==> config.mk <==
export PLATFORM = ihp-sg13g2
export DESIGN_NAME = arm7tdmi_cp15_unit
export DESIGN_NICKNAME = d
export VERILOG_FILES = /design/src/rtl/arm7tdmi_cp15_unit.sv
export SDC_FILE = /design/constraint.sdc
export NUM_CORES = 1
export LEC_CHECK = 0
export ABC_AREA = 1
export BUFFER_PORTS_ARGS = -buffer_cell sg13g2_buf_2
export CORE_MARGIN = 17
export CORE_UTILIZATION = 58
export DETAILED_ROUTE_END_ITERATION = 10
export PLACE_DENSITY = 0.85
export SLEW_MARGIN = 20
export SYNTH_ARGS = -nofsm -noshare
export SYNTH_HDL_FRONTEND = slang
export SYNTH_SLANG_ARGS = --single-unit
==> constraint.sdc <==
create_clock -name clk -period 2.6 [get_ports clk]
set_clock_uncertainty 0.1 [all_clocks]
set_input_delay 0.13 -clock clk [delete_from_list [all_inputs] [get_ports clk]]
set_output_delay 0.13 -clock clk [all_outputs]
set_load 0.005 [all_outputs]
==> src/rtl/arm7tdmi_cp15_unit.sv <==
// CP15 system-control coprocessor: the c0/c1/c5/c6/c13 registers behind a
// valid/ready coprocessor port with a fixed response latency.
module arm7tdmi_cp15_unit #(
  parameter logic [31:0] ID_VALUE   = 32'h41007700,
  parameter logic [31:0] CTRL_WMASK = 32'h00000087,
  parameter int unsigned LATENCY    = 2
) (
  input  logic        clk,
  input  logic        rst_n,
  input  logic        cp_valid,
  input  logic [1:0]  cp_op,
  input  logic [3:0]  cp_num,
  input  logic [2:0]  cp_opcode1,
  input  logic [3:0]  cp_crn,
  input  logic [3:0]  cp_crm,
  input  logic [2:0]  cp_opcode2,
  input  logic [31:0] cp_wdata,
  input  logic        cp_abort,
  input  logic        fault_valid,
  input  logic [7:0]  fault_status,
  input  logic [31:0] fault_addr,
  output logic        cp_present,
  output logic        cp_ready,
  output logic        cp_exception,
  output logic [31:0] cp_rdata,
  output logic        cp_busy,
  output logic [31:0] ctrl_reg
);

  localparam logic [1:0] OP_MCR = 2'b01;
  localparam logic [1:0] OP_MRC = 2'b10;
  localparam logic [3:0] LAT_M1 = 4'(LATENCY - 1);

  typedef enum logic [1:0] {
    S_IDLE = 2'd0,
    S_BUSY = 2'd1,
    S_RESP = 2'd2
  } state_t;

  state_t      state_q, state_d;
  logic [3:0]  cnt_q, cnt_d;
  logic [1:0]  op_q, op_d;
  logic [3:0]  crn_q, crn_d;
  logic [31:0] wdata_q, wdata_d;
  logic        exc_q, exc_d;
  logic [31:0] rdata_q, rdata_d;
  logic [31:0] c1_q, c1_d;
  logic [7:0]  c5_q, c5_d;
  logic [31:0] c6_q, c6_d;
  logic [6:0]  c13_q, c13_d;

  logic [3:0]  rd_crn_s;
  logic [31:0] rd_val_s;
  logic        req_ok_s;
  logic        commit_s;
  logic        unused_fields_s;

  assign unused_fields_s = &{1'b0, cp_crm, cp_opcode2};

  assign req_ok_s = (cp_num == 4'd15) && ((cp_op == OP_MCR) || (cp_op == OP_MRC)) &&
                    (cp_opcode1 == 3'd0) &&
                    ((cp_crn == 4'd0) || (cp_crn == 4'd1) || (cp_crn == 4'd5) ||
                     (cp_crn == 4'd6) || (cp_crn == 4'd13));

  // With LATENCY==1 the read happens on the accept edge, before crn_q is loaded.
  assign rd_crn_s = (state_q == S_IDLE) ? cp_crn : crn_q;

  always_comb begin
    case (rd_crn_s)
      4'd0:    rd_val_s = ID_VALUE;
      4'd1:    rd_val_s = c1_q;
      4'd5:    rd_val_s = {24'd0, c5_q};
      4'd6:    rd_val_s = c6_q;
      4'd13:   rd_val_s = {c13_q, 25'd0};
      default: rd_val_s = 32'd0;
    endcase
  end

  always_comb begin
    state_d = state_q;
    cnt_d   = cnt_q;
    op_d    = op_q;
    crn_d   = crn_q;
    wdata_d = wdata_q;
    exc_d   = exc_q;
    rdata_d = rdata_q;
    case (state_q)
      S_IDLE: begin
        if (cp_valid && !cp_abort) begin
          op_d    = cp_op;
          crn_d   = cp_crn;
          wdata_d = cp_wdata;
          if (req_ok_s) begin
            exc_d = 1'b0;
            cnt_d = LAT_M1;
            if (LAT_M1 == 4'd0) begin
              state_d = S_RESP;
              rdata_d = (cp_op == OP_MRC) ? rd_val_s : rdata_q;
            end else begin
              state_d = S_BUSY;
            end
          end else begin
            exc_d   = 1'b1;
            cnt_d   = 4'd0;
            state_d = S_RESP;
          end
        end else begin
          state_d = S_IDLE;
        end
      end
      S_BUSY: begin
        if (cp_abort) begin
          state_d = S_IDLE;
          cnt_d   = 4'd0;
        end else if (cnt_q <= 4'd1) begin
          cnt_d   = 4'd0;
          state_d = S_RESP;
          rdata_d = (op_q == OP_MRC) ? rd_val_s : rdata_q;
        end else begin
          cnt_d   = cnt_q - 4'd1;
          state_d = S_BUSY;
        end
      end
      S_RESP: begin
        state_d = S_IDLE;
        cnt_d   = 4'd0;
      end
      default: begin
        state_d = S_IDLE;
        cnt_d   = 4'd0;
      end
    endcase
  end

  // MCR commits on the edge closing RESP; a same-edge fault report overrides c5/c6.
  assign commit_s = (state_q == S_RESP) && !cp_abort && !exc_q && (op_q == OP_MCR);

  assign c1_d  = (commit_s && crn_q == 4'd1)  ? (wdata_q & CTRL_WMASK) : c1_q;
  assign c13_d = (commit_s && crn_q == 4'd13) ? wdata_q[31:25] : c13_q;
  assign c5_d  = fault_valid ? fault_status :
                 ((commit_s && crn_q == 4'd5) ? wdata_q[7:0] : c5_q);
  assign c6_d  = fault_valid ? fault_addr :
                 ((commit_s && crn_q == 4'd6) ? wdata_q : c6_q);

  always_ff @(posedge clk or negedge rst_n) begin
    if (!rst_n) begin
      state_q <= S_IDLE;
      cnt_q   <= 4'd0;
      op_q    <= 2'd0;
      crn_q   <= 4'd0;
      wdata_q <= 32'd0;
      exc_q   <= 1'b0;
      rdata_q <= 32'd0;
      c1_q    <= 32'd0;
      c5_q    <= 8'd0;
      c6_q    <= 32'd0;
      c13_q   <= 7'd0;
    end else begin
      state_q <= state_d;
      cnt_q   <= cnt_d;
      op_q    <= op_d;
      crn_q   <= crn_d;
      wdata_q <= wdata_d;
      exc_q   <= exc_d;
      rdata_q <= rdata_d;
      c1_q    <= c1_d;
      c5_q    <= c5_d;
      c6_q    <= c6_d;
      c13_q   <= c13_d;
    end
  end

  assign cp_present   = cp_valid && (cp_num == 4'd15);
  assign cp_ready     = (state_q == S_RESP) && !cp_abort;
  assign cp_exception = cp_ready && exc_q;
  assign cp_rdata     = rdata_q;
  assign cp_busy      = (state_q != S_IDLE);
  assign ctrl_reg     = c1_q;

endmodule

==> results.txt, run 1 <==
The run finished, with violations left. The final reports fail on max-fanout violations. The initial standard-cell utilization of the core came out at 59.8%.

For this design the total switching power over the nets is 1.13 mW. Cells with a size suffix above 1 make up 18.3% of the layout. The DRC violations left came out at 0. Setup repair after global routing left no endpoint under its margin.

The mean instance size in the synthesized netlist came out at 15.4 sq um. In the global route stage, overall resource usage came out at 14.0%. The number of DRC markers after the initial detailed-route iteration came out at 615. The die is 174 um wide.

The initial antenna violation count is 0. The first global-routing pass estimated 48.1 mm of wire. The count of buffers from port buffering came out at 129. The number of max-fanout violations in the final report came out at 1.

The area growth from synthesis to layout is 36.4%. The worst-case setup slack after placement came out at 0.874 ns. The placed wire-length estimate after detailed placement is 18.9 mm.

The headroom to the max-slew limit came out at 86.0%. STA classifies the critical path endpoint as a register. The part of the cycle the worst path needs came out at 74.5%. The delay of the slowest cell on the worst path came out at 0.37 ns.

Entering global routing, the biggest net connects 17 pins. The tightest min-delay check is of the in2reg type. The number of inserted diodes came out at 0.

Data on the critical path arrives at its endpoint at 2.08 ns. The number of pins with negative max-slew slack in the final report is 0. STA classifies the critical path startpoint as a primary input. The worst ir drop on vdd is 0.00443 V. Wire segments on Metal4 add up to 3.62 mm in the final route. In this run the number of H-tree levels came out at 5. The internal portion of the total power is 4.92 mW. Based on the critical path, the design can be clocked at up to 0.516 GHz. The final total negative setup slack came out at 0 ns. The die footprint is 30300 sq um. The placement-stage cell area came out at 12600 sq um. After detailed routing, the Metal3 layer carries 12.8 mm of wire. Clock tree synthesis selected as its root buffer the cell sg13g2_buf_8. After technology mapping, the gate count stands at 739. In the final routing, the length of wire on Metal2 measures 15.2 mm. The maximum root-to-sink buffer count is 3. TritonCTS built the clock tree. The number of warnings issued by yosys came out at 1.

The fraction of power spent switching nets came out at 18.6%. The number of optimization iterations in the first detailed-route pass came out at 5. The transition time of the tightest slew-check pin is 0.352 ns. The final routed wire length divided by cell count came out at 30.7 um. The number of global-route vias before repair came out at 6531. The post-synthesis instance area came out at 11400 sq um. After clock tree synthesis, the clock-pin slew on the worst setup and hold paths is 0.03 ns. The signal on the critical path passes through dlygate4sd3_1, buf_2, inv_1, nand3_1, nor2_1, nand4_1, buf_1, nand2_1, buf_1, o21ai_1, nand2_1, dlygate4sd3_1. The post-CTS resize count came out at 0. The overall power consumption is 6.05 mW.

Dividing total power by cell area gives a power density of 390 nW/um^2. Summed over all cells, the static leakage comes to 381 nW. For this run the aggregate overflow at the end of global routing stands at 0. 165 I/O pins were placed.

The clock share of power came out at 43.0%. The share of synthesized area occupied by flip-flops and latches came out at 55.2%. After floorplanning, the core was sized to cover 19000 sq um. TritonCTS created 49 clock buffers. The vertical die dimension came out at 174 um. Combinational cells account for 8.3% of the total power.

The final critical-path required period is 1.94 ns. The power share of the sequential group came out at 48.7%. The largest individual stage delay along the critical path comes from the cell sg13g2_dlygate4sd3_1. The setup-violating endpoint count in the final report came out at 0. The max-capacitance violation count is 0.

The critical path data required time came out at 2.74 ns. The tap cell count came out at 0. In this run, distinct cell masters in the synthesized netlist total 27. The clock net in this run drives a total of 128 sinks.

The number of failing hold endpoints at the final stage came out at 0. The routed design has 31.6 mm of wire. The detailed-route vias per instance came out at 6.36. The net count of the finished layout is 1130. The post-route cell area came out at 15500 sq um. The worst path setup slack after routing came out at 0.662 ns. The total number of placement rows came out at 36. The post-route antenna net violation count came out at 0. At the later pin of the worst-skew pair, clock insertion delay measures 0.36 ns.

The vias after detailed routing came out at 6557. By startpoint and endpoint, the worst setup path is classified as in2reg. The register-to-register setup slack is 0.68 ns. Routability-driven placement finished with a final weighted congestion of 0.591. After synthesis the netlist holds a flip-flop and latch count of 128. In this run the worst path has a maximum fanout of 8.
[power by group through the flow]
| stage | logic, mW | registers (mW) | clock network [mW] |
|---|---|---|---|
| 2_1_floorplan | 0.245 | 2.93 | 0 |
| 5_1_grt | 0.543 | 2.96 | 2.69 |
| 6_report | 0.503 | 2.95 | 2.60 |
| 4_1_cts | 0.464 | 2.94 | 2.55 |
| 3_3_place_gp | 0.355 | 2.94 | 0 |
| 3_5_place_dp | 0.375 | 2.95 | 0 |
[repair_timing]
item | 4_1_cts | 5_1_grt
setup buffers | 0 | 0
hold buffers | 84 | 0
endpoints found under the hold margin | 83 | 0
[cell type report]
type | count | area (sq um)
inverters | 82 | 455
multi-input cells | 462 | 4030
fillers | 621 | 3510
repair buffers | 282 | 3040
clock buffers | 49 | 1500
flip-flops and latches | 128 | 6270
tie cells | 28 | 203
[cells in the final DEF (no fill, tap or decap), types with 2 or more instances in the layout]
cell type             netlist  routed
sg13g2_and2_1               5       5
sg13g2_dfrbpq_1           128     128
sg13g2_buf_1               50      69
sg13g2_nand2_1            171     171
sg13g2_mux2_1              22      22
sg13g2_a21oi_1             38      38
sg13g2_nand4_1              2       2
sg13g2_buf_8                6      33
sg13g2_inv_2                2       2
sg13g2_dlygate4sd3_1        0      84
sg13g2_buf_16               0      16
sg13g2_nor2_2               2       2
sg13g2_nor2b_1             23      23
sg13g2_tielo                1      28
sg13g2_nor2_1              59      59
sg13g2_nand2_2              4       4
sg13g2_nor3_2               2       2
sg13g2_a22oi_1              4       4
sg13g2_o21ai_1             71      71
sg13g2_nand3b_1             2       2
sg13g2_nor3_1               4       4
sg13g2_inv_1               79      79
sg13g2_buf_2                8     129
sg13g2_nand3_1             50      50
[layer usage]
metal   vias up  part of all wire [%]  global-route usage [%]
Metal1     2986                     -                       -
Metal2     3089                    48                    36.5
Metal3      473                    40                    19.7
Metal4        9                    11                    2.44
Metal5        -                  0.12                       0
[cell usage after synthesis]
| cell type | instances | area (sq um) |
|---|---|---|
| sg13g2_a22oi_1 | 4 | 43.4 |
| sg13g2_nand3_1 | 50 | 454 |
| sg13g2_nand2_2 | 4 | 43.5 |
| sg13g2_inv_4 | 1 | 10.9 |
| sg13g2_nor2_2 | 2 | 21.8 |
| sg13g2_a21oi_1 | 38 | 345 |
| sg13g2_nor2b_1 | 23 | 209 |
| sg13g2_and3_1 | 1 | 12.7 |
| sg13g2_nand4_1 | 2 | 21.8 |
| sg13g2_tielo | 1 | 7.26 |
| sg13g2_nand3b_1 | 2 | 25.4 |
| sg13g2_buf_2 | 8 | 72.6 |
| sg13g2_nor3_2 | 2 | 32.7 |
| sg13g2_buf_4 | 2 | 29.0 |
| sg13g2_nor3_1 | 4 | 36.3 |
| sg13g2_o21ai_1 | 71 | 644 |
| sg13g2_inv_2 | 2 | 14.5 |
| sg13g2_buf_1 | 50 | 363 |
| sg13g2_dfrbpq_1 | 128 | 6270 |
| sg13g2_nand2_1 | 171 | 1240 |
| sg13g2_inv_1 | 79 | 430 |
| sg13g2_mux2_1 | 22 | 399 |
| sg13g2_buf_8 | 6 | 142 |
| sg13g2_nor2_1 | 59 | 428 |
| sg13g2_and2_1 | 5 | 45.4 |
| sg13g2_nand2b_1 | 1 | 9.07 |
| sg13g2_xnor2_1 | 1 | 14.5 |
[cell families after synthesis]
kind of cell	synth area share [%]
xor+xnor	0.128
flops	55.2
other cells	0.0639
mux	3.51
compound gates	9.08
buf+inv	9.34
simple gates	22.7
[path summary, 6_finish.rpt]
| check | from | cells past startpoint | end |
|---|---|---|---|
| min reg2reg | cnt_q[3] | 1 | cnt_q[3] |
| min in group asynchronous | rst_n | 2 | c6_q[12] |
| max in group asynchronous | rst_n | 5 | cp_rdata[16] |
| max reg2reg | state_q[0] | 10 | c6_q[10] |
| min | cp_valid | 6 | cnt_q[0] |
| max | cp_abort | 12 | c6_q[10] |
[metrics by stage]
stage	hold WS (ns)	util, %	cells
floorplan	0.127	-	766
global placement	0.174	66.4	898
detailed placement	0.184	66.4	898
CTS	0.0591	81.6	1031
global route	0.0871	81.6	1031
finish	0.0787	81.6	1031
[worst max-delay path: cells and delay by family]
family	cells	cell delay, ns
buffers and inverters	6	1.24
AND/OR/NAND/NOR	5	0.64
AO/OA/AOI/OAI	1	0.08
No activity file was read; power rests on OpenSTA's default activity.
==> run 2, diff against run 1 <==
--- a/config.mk
+++ b/config.mk
@@ -8,9 +8,9 @@
 export ABC_AREA = 1
 export BUFFER_PORTS_ARGS = -buffer_cell sg13g2_buf_2
 export CORE_MARGIN = 17
-export CORE_UTILIZATION = 58
+export CORE_UTILIZATION = 49
 export DETAILED_ROUTE_END_ITERATION = 10
-export PLACE_DENSITY = 0.85
+export PLACE_DENSITY = 0.76
 export SLEW_MARGIN = 20
 export SYNTH_ARGS = -nofsm -noshare
 export SYNTH_HDL_FRONTEND = slang
==> constraint.sdc (replaced) <==
create_clock -name clk -period 1.7 [get_ports clk]
set_clock_uncertainty 0.1 [all_clocks]
set_input_delay 0.085 -clock clk [delete_from_list [all_inputs] [get_ports clk]]
set_output_delay 0.085 -clock clk [all_outputs]
set_load 0.005 [all_outputs]
==> results.txt, run 2 (same netlist as run 1, synthesis figures left out) <==
The count of buffers from port buffering came out at 129 (unchanged). The number of global-route vias before repair was 5901 (was 6531). The final critical-path required period came out at 1.52 ns.

The kind of start point of the critical path was a register (was primary input). The setup-violating endpoint count in the final report is 0 (unchanged). The initial standard-cell utilization of the core came out at 50.8% (was 59.8%).

The later-pin clock latency in the skew report came out at 0.36 ns (about the same). The detailed-route vias per instance is 5.45 (was 6.36). Counting stages on the worst path, the most repeated cell is sg13g2_nor2_1.

The cell with the largest stage delay on the worst path is sg13g2_nor2_1 (was sg13g2_dlygate4sd3_1). The part of the cycle the worst path needs came out at 89.6%. The number of buffers and inverters on the critical path is 1 (was 6). The proportion of layout cells with a drive suffix above 1 is 19.0% (was 18.3%). The vias after detailed routing came out at 5670 (was 6557). The power per standard cell area came out at 583 nW/um^2 (was 390 nW/um^2). The I/O pin count is 165 (unchanged). The maximum root-to-sink buffer count is 3 (unchanged). The register clock-pin slew on the reported worst setup and hold paths is 0.02 ns (was 0.03 ns).

The number of optimization iterations in the first detailed-route pass came out at 4 (was 5). The vertical die dimension came to 186 um (was 174 um). The area occupied by multi-input gates is 4030 sq um (unchanged). The global placement routability congestion came to 0.540 (was 0.591).

The number of max-fanout violations in the final report is 1 (unchanged). The transition time of the tightest slew-check pin is 0.279 ns (was 0.352 ns). The detailed-route wire length is 26.2 mm (was 31.6 mm). The capturing element type of the critical path is a register (unchanged).

The number of DRC markers after the initial detailed-route iteration is 327 (was 615). The headroom to the max-slew limit came out at 88.9% (was 86.0%). The DRC violations left came to 0 (unchanged).

The maximum clock frequency is 0.656 GHz. Most frequent cells in the layout: sg13g2_nand2_1, sg13g2_buf_2, sg13g2_dfrbpq_1 (unchanged). Outcome: finished with violations (unchanged).

The register-to-register setup slack is 0.18 ns (was 0.68 ns). The final routed wire length divided by cell count came out at 25.1 um (was 30.7 um). Unrepaired setup endpoints after global routing: no (unchanged). The peak fanout along the critical path came out at 8 (unchanged). The buffer cell driving the clock tree root was sg13g2_buf_8 (unchanged). Violated checks: max-fanout violations (unchanged).

The maximum number of pins on one net before global-route repair came out at 17 (unchanged). The destination of the worst register-to-register timing path was cp_rdata[29] (was c6_q[10]). The final-layout fill cell count is 1025 (was 621). The die width came out at 186 um (was 174 um). The number of cells traversed by the worst register-to-register path is 8 (was 10). The H-tree depth came to 5 (unchanged). The area taken by flip-flops and latches is 6270 sq um (unchanged). The total number of placement rows is 39 (was 36). The family with the most delay on the worst path is simple AND/OR/NAND/NOR gates (was buffers and inverters). The smallest hold slack came out at 0.0356 ns (was 0.0787 ns). The class of the tightest hold or removal check is in2async (was in2reg). The worst flop-to-flop path startpoint is state_q[0] (unchanged).

The beginning of the critical path was state_q[0] (was cp_abort). The placed wire-length estimate after detailed placement was 18.4 mm (was 18.9 mm). The first-pass GRT wire length came out at 39.4 mm (was 48.1 mm). The critical path data arrival time came out at 1.67 ns (was 2.08 ns). The TritonCTS clock tree was done (unchanged). The critical path data required time is 1.85 ns (was 2.74 ns).

The number of failing hold endpoints at the final stage came out at 0 (unchanged). The die footprint came out at 34700 sq um (was 30300 sq um). The final net count came to 1140 (was 1130). The worst ir drop on vdd came out at 0.0145 V (was 0.00443 V). The leading cell type in the layout, fill and taps excluded was sg13g2_nand2_1 (unchanged). The number of clock sinks came out at 128 (unchanged). The max-capacitance violation count was 0 (unchanged). The area inside the core boundary is 22400 sq um (was 19000 sq um). Sequence of cells on the critical path: nor2_1, nor2b_1, nor2_1, nand2_1, nor2_1, buf_2, a21oi_1, a21oi_1 (was dlygate4sd3_1, buf_2, inv_1, nand3_1, nor2_1, nand4_1, buf_1, nand2_1, buf_1, o21ai_1, nand2_1, dlygate4sd3_1).

The tap cell count is 0 (unchanged). The number of inserted diodes is 0 (unchanged). The number of pins with negative max-slew slack in the final report is 0 (unchanged). The leftover overflow at the end of global routing is 0 (unchanged). The initial antenna violation count is 0 (unchanged).

The total leakage power is 555 nW (was 381 nW). The global-route usage over all layers is 10.1% (was 14.0%). The final total negative setup slack came out at 0 ns (unchanged). The delay of the slowest cell on the worst path is 0.25 ns (was 0.37 ns). The area added between synthesis and finish is 37.2% (was 36.4%). The startpoint-to-endpoint class of the critical path is reg2reg (was in2reg). The number of buffers created by CTS came out at 49 (unchanged). The post-route antenna net violation count came out at 0 (unchanged).
[run 2: repair_timing]
action,4_1_cts,5_1_grt
hold buffers,84,0
setup buffers,0,1
setup endpoints to repair,0,6
hold endpoints to repair,82,0
gates resized for setup,0,1
[run 2: worst max-delay path by stage]
stage,endpoint,slack [ns],depth (start not counted)
after global routing,cp_rdata[25],0.02,8
after CTS,c6_q[20],0.12,10
after global placement,cp_rdata[26],0.23,8
after detailed placement,c6_q[20],0.15,10
final,cp_rdata[29],0.18,8
after floorplan,c6_q[25],0.55,10
[run 2: cell type report]
cell class	instances	share of cell area, %
Sequential cell	128	40.2
Multi-Input combinational cell	462	25.8
Timing Repair Buffer	292	20.1
Clock buffer	49	9.65
Inverter	82	2.92
Tie cell	28	1.30
[run 2: metal layers]
| metal | global-route usage (%) | wire, um |
|---|---|---|
| Metal5 | 0 | 0 |
| Metal4 | 0.349 | 918 |
| Metal3 | 16.2 | 11700 |
| Metal2 | 24.8 | 13500 |
[run 2: report_power, final]
part | internal [mW] | switching (mW) | total (mW)
combinational | 0.366 | 0.345 | 0.711
sequential | 4.38 | 0.107 | 4.49
clock | 2.78 | 1.11 | 3.89
total | 7.53 | 1.56 | 9.09
[run 2: through the flow]
step | power, mW | std cells | worst slack, ns | utilization, % | cell area (sq um)
6_report | 9.09 | 1041 | 0.177 | 69.7 | 15600
5_1_grt | 9.36 | 1041 | 0.0193 | 69.7 | 15600
4_1_cts | 9.07 | 1040 | 0.119 | 69.7 | 15600
3_5_place_dp | 5.08 | 907 | 0.153 | 56.8 | 12700
3_3_place_gp | 5.06 | 906 | 0.227 | 56.8 | 12700
2_1_floorplan | 4.85 | 766 | 0.549 | - | 11600
